--- config.mk ---
export PLATFORM = ihp-sg13g2
export DESIGN_NAME = fasrip_seq_ctrl
export DESIGN_NICKNAME = d
export VERILOG_FILES = /design/src/rtl/fasrip_seq_ctrl.sv
export SDC_FILE = /design/constraint.sdc
export NUM_CORES = 1
export LEC_CHECK = 0
export BUFFER_PORTS_ARGS = -buffer_cell sg13g2_buf_2
export CAP_MARGIN = 20
export CORE_UTILIZATION = 40
export CTS_BUF_LIST = sg13g2_buf_4 sg13g2_buf_8
export CTS_CLUSTER_SIZE = 8
export DETAILED_ROUTE_END_ITERATION = 8
export HOLD_SLACK_MARGIN = 0.1
export SLEW_MARGIN = 20
export SYNTH_ARGS = -nofsm -noshare
export SYNTH_HDL_FRONTEND = slang
export SYNTH_SLANG_ARGS = --single-unit
--- constraint.sdc ---
create_clock -name clk -period 2.1 [get_ports clk]
set_input_delay 0.42 -clock clk [delete_from_list [all_inputs] [get_ports clk]]
set_output_delay 0.42 -clock clk [all_outputs]
set_load 0.02 [all_outputs]
--- src/rtl/fasrip_seq_ctrl.sv ---
// Nibble-serial wide add/subtract sequencer around one 4-bit fasrip ripple slice.
// Operands are latched on accept, walked LSB nibble first, and the result is held until taken.

module fasrip (
  input  logic [3:0] a,
  input  logic [3:0] b,
  input  logic       cin,
  input  logic       s_op,
  output logic [3:0] s,
  output logic       cout
);
  logic [3:0] w_bx;
  logic [4:0] w_c;

  assign w_bx   = b ^ {4{s_op}};
  assign w_c[0] = cin;

  for (genvar i = 0; i < 4; i++) begin : g_fa
    assign s[i]     = a[i] ^ w_bx[i] ^ w_c[i];
    assign w_c[i+1] = (a[i] & w_bx[i]) | (w_c[i] & (a[i] ^ w_bx[i]));
  end

  assign cout = w_c[4];
endmodule

module fasrip_seq_ctrl #(
  parameter int NIBBLES = 4
) (
  input  logic                 clk,
  input  logic                 rst,
  input  logic                 in_valid,
  output logic                 in_ready,
  input  logic [4*NIBBLES-1:0] in_a,
  input  logic [4*NIBBLES-1:0] in_b,
  input  logic                 in_op,
  output logic                 out_valid,
  input  logic                 out_ready,
  output logic [4*NIBBLES-1:0] out_res,
  output logic                 out_carry,
  output logic                 out_ovf
);
  localparam int         W     = 4 * NIBBLES;
  localparam logic [2:0] KLAST = 3'(NIBBLES - 1);

  typedef enum logic [1:0] {S_IDLE, S_RUN, S_DONE} state_t;

  state_t         r_state;
  state_t         w_next;
  logic [W-1:0]   r_a;
  logic [W-1:0]   r_b;
  logic           r_op;
  logic [2:0]     r_k;
  logic           r_carry;
  logic [W-1:0]   r_res;
  logic           r_ovf;

  logic [3:0]     w_a_nib;
  logic [3:0]     w_b_nib;
  logic           w_cin;
  logic [3:0]     w_s;
  logic           w_cout;
  logic           w_last;

  assign w_a_nib = 4'(r_a >> {r_k, 2'b00});
  assign w_b_nib = 4'(r_b >> {r_k, 2'b00});
  // The first nibble takes op as carry-in so subtraction becomes A + ~B + 1.
  assign w_cin   = (r_k == 3'd0) ? r_op : r_carry;
  assign w_last  = (r_k == KLAST);

  fasrip u_slice (
    .a    (w_a_nib),
    .b    (w_b_nib),
    .cin  (w_cin),
    .s_op (r_op),
    .s    (w_s),
    .cout (w_cout)
  );

  always_comb begin
    w_next = r_state;
    case (r_state)
      S_IDLE:  if (in_valid)  w_next = S_RUN;
      S_RUN:   if (w_last)    w_next = S_DONE;
      S_DONE:  if (out_ready) w_next = S_IDLE;
      default:                w_next = S_IDLE;
    endcase
  end

  always_ff @(posedge clk) begin
    if (rst) begin
      r_state <= S_IDLE;
      r_a     <= '0;
      r_b     <= '0;
      r_op    <= 1'b0;
      r_k     <= 3'd0;
      r_carry <= 1'b0;
      r_res   <= '0;
      r_ovf   <= 1'b0;
    end else begin
      r_state <= w_next;
      case (r_state)
        S_IDLE: begin
          if (in_valid) begin
            r_a  <= in_a;
            r_b  <= in_b;
            r_op <= in_op;
            r_k  <= 3'd0;
          end
        end
        S_RUN: begin
          for (int n = 0; n < NIBBLES; n++) begin
            if (r_k == 3'(n)) r_res[4*n +: 4] <= w_s;
          end
          r_carry <= w_cout;
          r_k     <= r_k + 3'd1;
          // Sign bit of the result is this cycle's slice MSB on the last nibble.
          if (w_last)
            r_ovf <= (r_a[W-1] == (r_b[W-1] ^ r_op)) && (w_s[3] != r_a[W-1]);
        end
        default: ;
      endcase
    end
  end

  assign in_ready  = (r_state == S_IDLE);
  assign out_valid = (r_state == S_DONE);
  assign out_res   = r_res;
  assign out_carry = r_carry;
  assign out_ovf   = r_ovf;
endmodule
==> results of run 1 <==
## kinds of logic (layout without fill, tap and decap cells)
| group | after synthesis | after routing | share of synthesized area (%) |
|---|---|---|---|
| flip-flops | 56 | 56 | 47.4 |
| AO/OA/AOI/OAI | 78 | 78 | 12.7 |
| buffers and inverters | 32 | 104 | 5.86 |
| other | 1 | 56 | 0.125 |
| AND/OR/NAND/NOR | 163 | 163 | 22.6 |
| multiplexers | 15 | 15 | 7.80 |
| XOR/XNOR | 14 | 14 | 3.51 |
## where the power goes
part | internal [uW] | total (uW) | switching (uW)
Clock | 158 | 374 | 215
Combinational | 109 | 253 | 144
Sequential | 1500 | 1520 | 27.8
Total | 1760 | 2150 | 387
## sequential cells by signal, summed over array words and instances, names as in the netlist
| name | flops |
|---|---|
| out_carry | 1 |
| out_ovf | 1 |
| out_res | 16 |
| r_a | 16 |
| r_b | 16 |
| r_k | 3 |
| r_op | 1 |
| r_state | 2 |
## per-layer routing
metal	global-route usage (%)	part of all wire, %	vias to the layer above
Metal4	0	1.8	0
Metal3	10.4	43	37
Metal1	-	-	1466
Metal2	16.4	55	1195
Metal5	0	0	-
## stage by stage
stage / cells / hold slack, ns / power [uW] / util (%) / area [sq um]
final: 486 / 0.306 / 2150 / 48.1 / 6760
after global routing: 486 / 0.320 / 2230 / 48.1 / 6760
after CTS: 486 / 0.310 / 2160 / 48.1 / 6760
after detailed placement: 477 / 0.296 / 1800 / 47.1 / 6630
after global placement: 477 / 0.289 / 1790 / 47.1 / 6630
after floorplan: 414 / 0.277 / 1720 / - / 6190
## area by class of cell
type                    instances  area, sq um
clock buffers                   9          131
tie cells                      56          406
multi-input cells             270         2700
fillers                       869         7300
flip-flops and latches         56         2740
inverters                      11         59.9
repair buffers                 84          713
## synthesized netlist by cell type, types with 2 or more instances
cell,number
and2_1,6
xnor2_1,12
xor2_1,2
a21o_1,4
o21ai_1,16
mux2_1,6
nor3_1,20
buf_16,2
buf_8,3
dfrbpq_1,56
mux4_1,9
buf_1,15
nor2b_1,6
a22oi_1,2
nor2_1,26
nand2_1,83
nand3_1,5
inv_1,11
nand2b_1,8
a21oi_1,54
## critical path: stages, from the launching register on
cell and delay [ns]:
dfrbpq_1 0.32, buf_2 0.20, mux4_1 0.30, nand3_1 0.06, nand2_1 0.09, nor3_1 0.13
o21ai_1 0.11, a21oi_1 0.17, xnor2_1 0.11, nor2_1 0.15, mux2_1 0.14
## worst min-delay path by stage
stage / from / endpoint / depth (start not counted)
floorplan: r_a[5] / r_a[5] / 2
global placement: out_res[12] / out_res[12] / 2
detailed placement: out_res[12] / out_res[12] / 2
CTS: out_res[12] / out_res[12] / 2
global route: in_a[14] / r_a[14] / 3
finish: r_a[7] / r_a[7] / 2
==> results.ini, run 1 <==
[detailed_routing]
wl_per_cell_um=22.9
wl_metal2_um=6150
vias_per_cell=5.55
drtAntennaViolNets=0
routed_wl_um=11100
firstDrtPassIters=4
drc=0
drt_iter0_markers=110
wl_metal4_um=199
vias=2698
wl_metal3_um=4770

[synthesis]
synth.distinct_cells=33
synthCells=359
yosysWarnings=1
synth.area.top_cells=dfrbpq_1 (47%), nand2_1 (10%), a21oi_1 (8.5%), mux4_1 (5.9%), nor2_1 (3.3%)
synth-seq-cells=56
syn_area_per_cell_sq_um=16.1
yosys.area.top_type=dfrbpq_1
seq_area_frac_synth_pct=47.4
synth_top_area_share_pct=47.4
syn_area_sq_mm=0.00579
synthFlopType=dfrbpq_1

[clock_network]
h-tree-depth=3
clk_pin_slew_worst_paths_ns=0.05
clock_sinks=56
ctsResizeCount=0
cts_setup_buffers=0
cts.path.max_buffers=2
cts_buffers=9
cts_tree=done
cts-root-buf=buf_4
insertion_delay_ns=0.24
cts_hold_buf=0

[sta]
report.final.slew_viol_count=0
setup_violations=0
period_minus_slack_ns=1.90
skew_ns=0.00374
fmax_mhz=525
drv_fanout=0
finalHoldViolations=0
slew_headroom_pct=79.1
fin_tns_setup_ns=0
fin_ws_ns=0.196
grt_setup_unrepaired=false
tightest_slew_ns=0.525
period_share_pct=90.7

[layout]
final_cell_mix=nand2_1 (83), buf_2 (57), dfrbpq_1 (56), tiehi (56), a21oi_1 (54)
drive_gt1_share_pct=14.2
diodes=0
final_common_cell=nand2_1
area_growth_pct=16.6
finish.net_count=525

[setup_path]
reg2regPathDepth=10
path_class=reg2reg
reg2reg_from=r_k[0]
cp.required_ns=2.22
arrival_ns=2.03
start_kind=flip-flop
r2r_end=out_res[14]
crit_fanout=8
cp-end-kind=flip-flop
r2r_slack_ns=0.20
crit_start=r_k[0]
endpoint=out_res[14]

[place]
hpwl_um=9250
port_buffers=56
place_ws_ns=0.230
routabilityCongestion=0.488

[power_and_ir_drop]
power_density_mw_per_mm2=318
irDropWorstVdd_v=0.00340
leakagePower_uw=0.475

[floorplanning]
die-area_sq_mm=0.0241
die_w_um=155
nWellTaps=0
num_rows=31
core_area_sq_mm=0.0141
io_pins=57
initial_utilization_pct=41.2
fp.dieH_um=155

[grt]
grt_max_degree=9
grt_pass1_wl_um=17900
gr-total-overflow=0
grt_pass1_vias=2871
grt_usage_pct=6.54
antenna_found_initial=0

[worst_hold_path]
hp-class=reg2reg

[status]
status=finished, final reports clean

[run]
cap_violations=0

No activity file was read; power rests on OpenSTA's default activity.
==> inputs of run 2 (changes only) <==
--- a/config.mk
+++ b/config.mk
@@ -5,12 +5,12 @@
 export SDC_FILE = /design/constraint.sdc
 export NUM_CORES = 1
 export LEC_CHECK = 0
-export BUFFER_PORTS_ARGS = -buffer_cell sg13g2_buf_2
 export CAP_MARGIN = 20
 export CORE_UTILIZATION = 40
 export CTS_BUF_LIST = sg13g2_buf_4 sg13g2_buf_8
 export CTS_CLUSTER_SIZE = 8
 export DETAILED_ROUTE_END_ITERATION = 8
+export DONT_BUFFER_PORTS = 1
 export HOLD_SLACK_MARGIN = 0.1
 export SLEW_MARGIN = 20
 export SYNTH_ARGS = -nofsm -noshare
==> run 2 against run 1 <==
Final area fell by 8.6%. Sequential power hardly changed. Critical endpoint is now out_ovf. Die area unchanged. Highest routed layer unchanged. Clock-buffer cell count unchanged. Non-clock buffer count is 66 lower. Largest power group unchanged. Critical path type unchanged. Via count shrank 6.6%. Sequential cell count unchanged.
==> results.ini, run 2 (synthesis gave the netlist of run 1 again) <==
[clock_network]
insertion_delay_ns=0.24
cts.path.max_buffers=2
ctsResizeCount=0
cts_tree=done
cts_setup_buffers=0
clk_pin_slew_worst_paths_ns=0.05
cts_buffers=9
h-tree-depth=3
clock_sinks=56
cts-root-buf=buf_4
cts_hold_buf=0

[detailed_routing]
vias_per_cell=6.00
routed_wl_um=10700
wl_per_cell_um=25.4
drt_iter0_markers=114
drtAntennaViolNets=0
firstDrtPassIters=4
drc=0
vias=2521

[grt]
grt.busiest_layer=Metal2
gr-usage-metal4_pct=0
gr-usage-metal3_pct=9.60
globalRoutemetal2Util_pct=16.1
grt_pass1_wl_um=16900
grt_pass1_vias=2591
grt_usage_pct=6.24
grt_max_degree=58
gr-total-overflow=0
antenna_found_initial=0

[setup_path]
cp.required_ns=2.23
crit_family=simple AND/OR/NAND/NOR gates
crit_buf_inv=1
slowest_delay_ns=0.30
crit_chain=buf_2 > mux4_1 > xnor2_1 > or2_2 > o21ai_1 > a221oi_1 > a21oi_2 > or4_1 > and3_1
path_class=reg2reg
arrival_ns=1.98
start_kind=flip-flop
crit_fanout=8
cp-end-kind=flip-flop
r2r_slack_ns=0.25
slowest_stage=dfrbpq_1

[sta]
drv_fanout=0
grt_setup_unrepaired=false
report.final.slew_viol_count=0
period_minus_slack_ns=1.85
tightest_slew_ns=0.465
setup_violations=0
fin_tns_setup_ns=0
period_share_pct=88.2
skew_ns=0.00727
slew_headroom_pct=81.5
finalHoldViolations=0
fin_ws_ns=0.249
fmax_mhz=540

[place]
place_ws_ns=0.278
port_buffers=0
routabilityCongestion=0.496
hpwl_um=8460

[floorplanning]
fp.dieH_um=155
core_area_sq_mm=0.0141
die_w_um=155
die-area_sq_mm=0.0241
nWellTaps=0
num_rows=31
initial_utilization_pct=41.2
io_pins=57

[layout]
finish.net_count=459
final_cell_mix=nand2_1 (83), dfrbpq_1 (56), tiehi (56), a21oi_1 (54), nor2_1 (26)
final_common_cell=nand2_1
diodes=0
drive_gt1_share_pct=3.10
area_growth_pct=6.61

[power_and_ir_drop]
leakagePower_uw=0.509
irDropWorstVdd_v=0.00422
power_density_mw_per_mm2=342

[worst_hold_path]
hp-class=in2reg

[run]
cap_violations=0

[status]
status=finished, final reports clean

-- run 2: cell count changes in the layout (fill, tap and decap cells not counted), sizes merged --
cell  change
buf      -66
-- run 2: final cells by class --
class | instances | area, sq um
Sequential cell | 56 | 2740
Timing Repair Buffer | 18 | 132
Fill cell | 867 | 7890
Multi-Input combinational cell | 270 | 2700
Tie cell | 56 | 406
Inverter | 11 | 59.9
Clock buffer | 9 | 131
-- run 2: final timing paths --
path | startpoint | end | cells after the start
worst max-delay path | r_k[0] | out_ovf | 9
worst min-delay path | rst | out_res[0] | 1
worst max register to register | r_k[0] | out_ovf | 9
worst min register to register | r_b[1] | r_b[1] | 2
-- run 2: power by group --
part | internal, uW | switching (uW)
sequential | 1500 | 32.8
clock | 158 | 221
combinational | 83.5 | 121
-- run 2: layer usage --
layer | wire length (um) | part of all wire, % | up-vias
Metal4 | 169 | 1.6 | 0
Metal1 | - | - | 1331
Metal3 | 4590 | 43 | 37
Metal2 | 5900 | 55 | 1153
Metal5 | 0 | 0 | -
-- run 2: metrics by stage --
step	instances	utilization, %	hold slack [ns]	total power, uW	cell area [sq um]
2_1_floorplan	414	-	0.277	1720	6190
3_3_place_gp	411	43.0	0.286	1750	6050
3_5_place_dp	411	43.0	0.294	1750	6050
4_1_cts	420	43.9	0.271	2120	6180
5_1_grt	420	43.9	0.230	2190	6180
6_report	420	43.9	0.243	2110	6180
==> inputs of run 3 (changes only) <==
--- a/config.mk
+++ b/config.mk
@@ -6,12 +6,13 @@
 export NUM_CORES = 1
 export LEC_CHECK = 0
 export CAP_MARGIN = 20
-export CORE_UTILIZATION = 40
+export CORE_UTILIZATION = 60
 export CTS_BUF_LIST = sg13g2_buf_4 sg13g2_buf_8
 export CTS_CLUSTER_SIZE = 8
 export DETAILED_ROUTE_END_ITERATION = 8
 export DONT_BUFFER_PORTS = 1
 export HOLD_SLACK_MARGIN = 0.1
+export PLACE_DENSITY = 0.79
 export SLEW_MARGIN = 20
 export SYNTH_ARGS = -nofsm -noshare
 export SYNTH_HDL_FRONTEND = slang
==> run 3 against run 2 <==
Non-clock buffer count rose by 1. Setup slack better by 0.049 ns. Sequential power barely moved. Critical path depth is 1 lower. Core utilization is 23 points higher. Clock skew up 0.0071 ns. Worst hold slack got worse by 0.013 ns. Sequential share of layout area fell by 0.065 points. Power grew 0.14%. Largest power group unchanged. First-iteration DRC count is 27% higher. Critical endpoint is now out_res[9].
==> results.ini, run 3 (synthesis gave the netlist of run 1 again) <==
[setup_path]
r2r_end=out_res[9]
crit_fanout=8
cp-end-kind=flip-flop
reg2regPathDepth=8
start_kind=flip-flop
reg2reg_from=r_k[0]
r2r_slack_ns=0.30
arrival_ns=1.91
path_class=reg2reg
cp.required_ns=2.21

[clock_network]
cts_buffers=9
clk_pin_slew_worst_paths_ns=0.06
insertion_delay_ns=0.25
clock_sinks=56
cts.path.max_buffers=2
cts_setup_buffers=0
h-tree-depth=3
cts_tree=done
cts_hold_buf=0
ctsResizeCount=0
cts-root-buf=buf_4

[floorplanning]
core_area_sq_mm=0.00925
fp.dieH_um=133
nWellTaps=0
initial_utilization_pct=62.6
io_pins=57
num_rows=25
die_w_um=133
die-area_sq_mm=0.0178

[detailed_routing]
vias_per_cell=5.92
drt_iter0_markers=145
wl_metal4_um=220
wl_metal3_um=4520
vias=2491
wl_per_cell_um=24.1
wl_metal2_um=5410
routed_wl_um=10200
firstDrtPassIters=4
drtAntennaViolNets=0
drc=0

[sta]
fin_ws_ns=0.297
setup_violations=0
drv_fanout=0
report.final.slew_viol_count=0
tightest_slew_ns=0.496
period_share_pct=85.8
period_minus_slack_ns=1.80
slew_headroom_pct=80.2
finalHoldViolations=0
skew_ns=0.0144
fin_tns_setup_ns=0
fmax_mhz=555
grt_setup_unrepaired=false

[power_and_ir_drop]
irDropWorstVdd_v=0.00368
power_density_mw_per_mm2=342
leakagePower_uw=0.213

[grt]
grt_usage_pct=8.20
grt_pass1_vias=2574
antenna_found_initial=0
grt_pass1_wl_um=16300
grt_max_degree=58
gr-total-overflow=0

[worst_hold_path]
holdPathStages=1
hp-class=in2reg
min_from=rst
holdPathEnd=out_res[1]

[layout]
final_common_cell=nand2_1
area_growth_pct=6.76
drive_gt1_share_pct=3.33
final_cell_mix=nand2_1 (83), dfrbpq_1 (56), tiehi (56), a21oi_1 (54), nor2_1 (26)
finish.net_count=460
nFillCells=462
diodes=0
stdcell_area_sq_mm=0.00619
fin_cells=421

[place]
placed_area_sq_mm=0.00605
hpwl_um=8170
dp_cells=412
routabilityCongestion=0.505
place_ws_ns=0.347
port_buffers=0

[status]
status=finished, final reports clean

[run]
cap_violations=0

[run 3: changes by cell type in the layout (fill, tap and decap cells not counted), sizes merged]
| cell | change |
|---|---|
| buf | +1 |
[run 3: final cells by class]
class / instances / area [sq um] / share of cell area [%]
flip-flops and latches: 56 / 2740 / 44.4
multi-input cells: 270 / 2700 / 43.7
tie cells: 56 / 406 / 6.57
repair buffers: 19 / 142 / 2.29
clock buffers: 9 / 131 / 2.11
inverters: 11 / 59.9 / 0.968
[run 3: metal layers]
| metal | global-route usage, % | up-vias | part of all wire, % |
|---|---|---|---|
| Metal5 | 0 | - | 0 |
| Metal4 | 0 | 0 | 2.2 |
| Metal3 | 13.1 | 55 | 45 |
| Metal2 | 20.7 | 1100 | 53 |
| Metal1 | - | 1336 | - |
[run 3: metrics by stage]
stage	utilization, %	total power [uW]	hold WS (ns)
after floorplan	-	1720	0.277
after global placement	65.4	1740	0.286
after detailed placement	65.4	1750	0.296
after CTS	66.8	2130	0.247
after global routing	66.8	2190	0.229
final	66.8	2120	0.230
[run 3: how the worst max path moves through the flow]
stage,start,endpoint,depth (start not counted)
final,r_k[0],out_res[9],8
after global routing,r_k[1],out_res[6],10
after CTS,r_k[0],out_res[9],8
after detailed placement,r_k[0],out_ovf,9
after global placement,r_k[1],out_ovf,10
after floorplan,r_k[1],out_ovf,9
[run 3: worst max-delay path, stage by stage, from the launching register on]
cell and delay, ns:
dfrbpq_1 0.33, buf_1 0.22, mux4_1 0.31, xnor2_1 0.15
a21o_1 0.14, or2_1 0.11, a21oi_1 0.20, o21ai_1 0.11
a21oi_1 0.10
[run 3: report_power, final]
| part | switching, uW | internal, uW | total (uW) |
|---|---|---|---|
| Sequential | 34.1 | 1500 | 1530 |
| Combinational | 119 | 84.0 | 203 |
| Clock | 224 | 158 | 383 |
| Total | 378 | 1740 | 2120 |
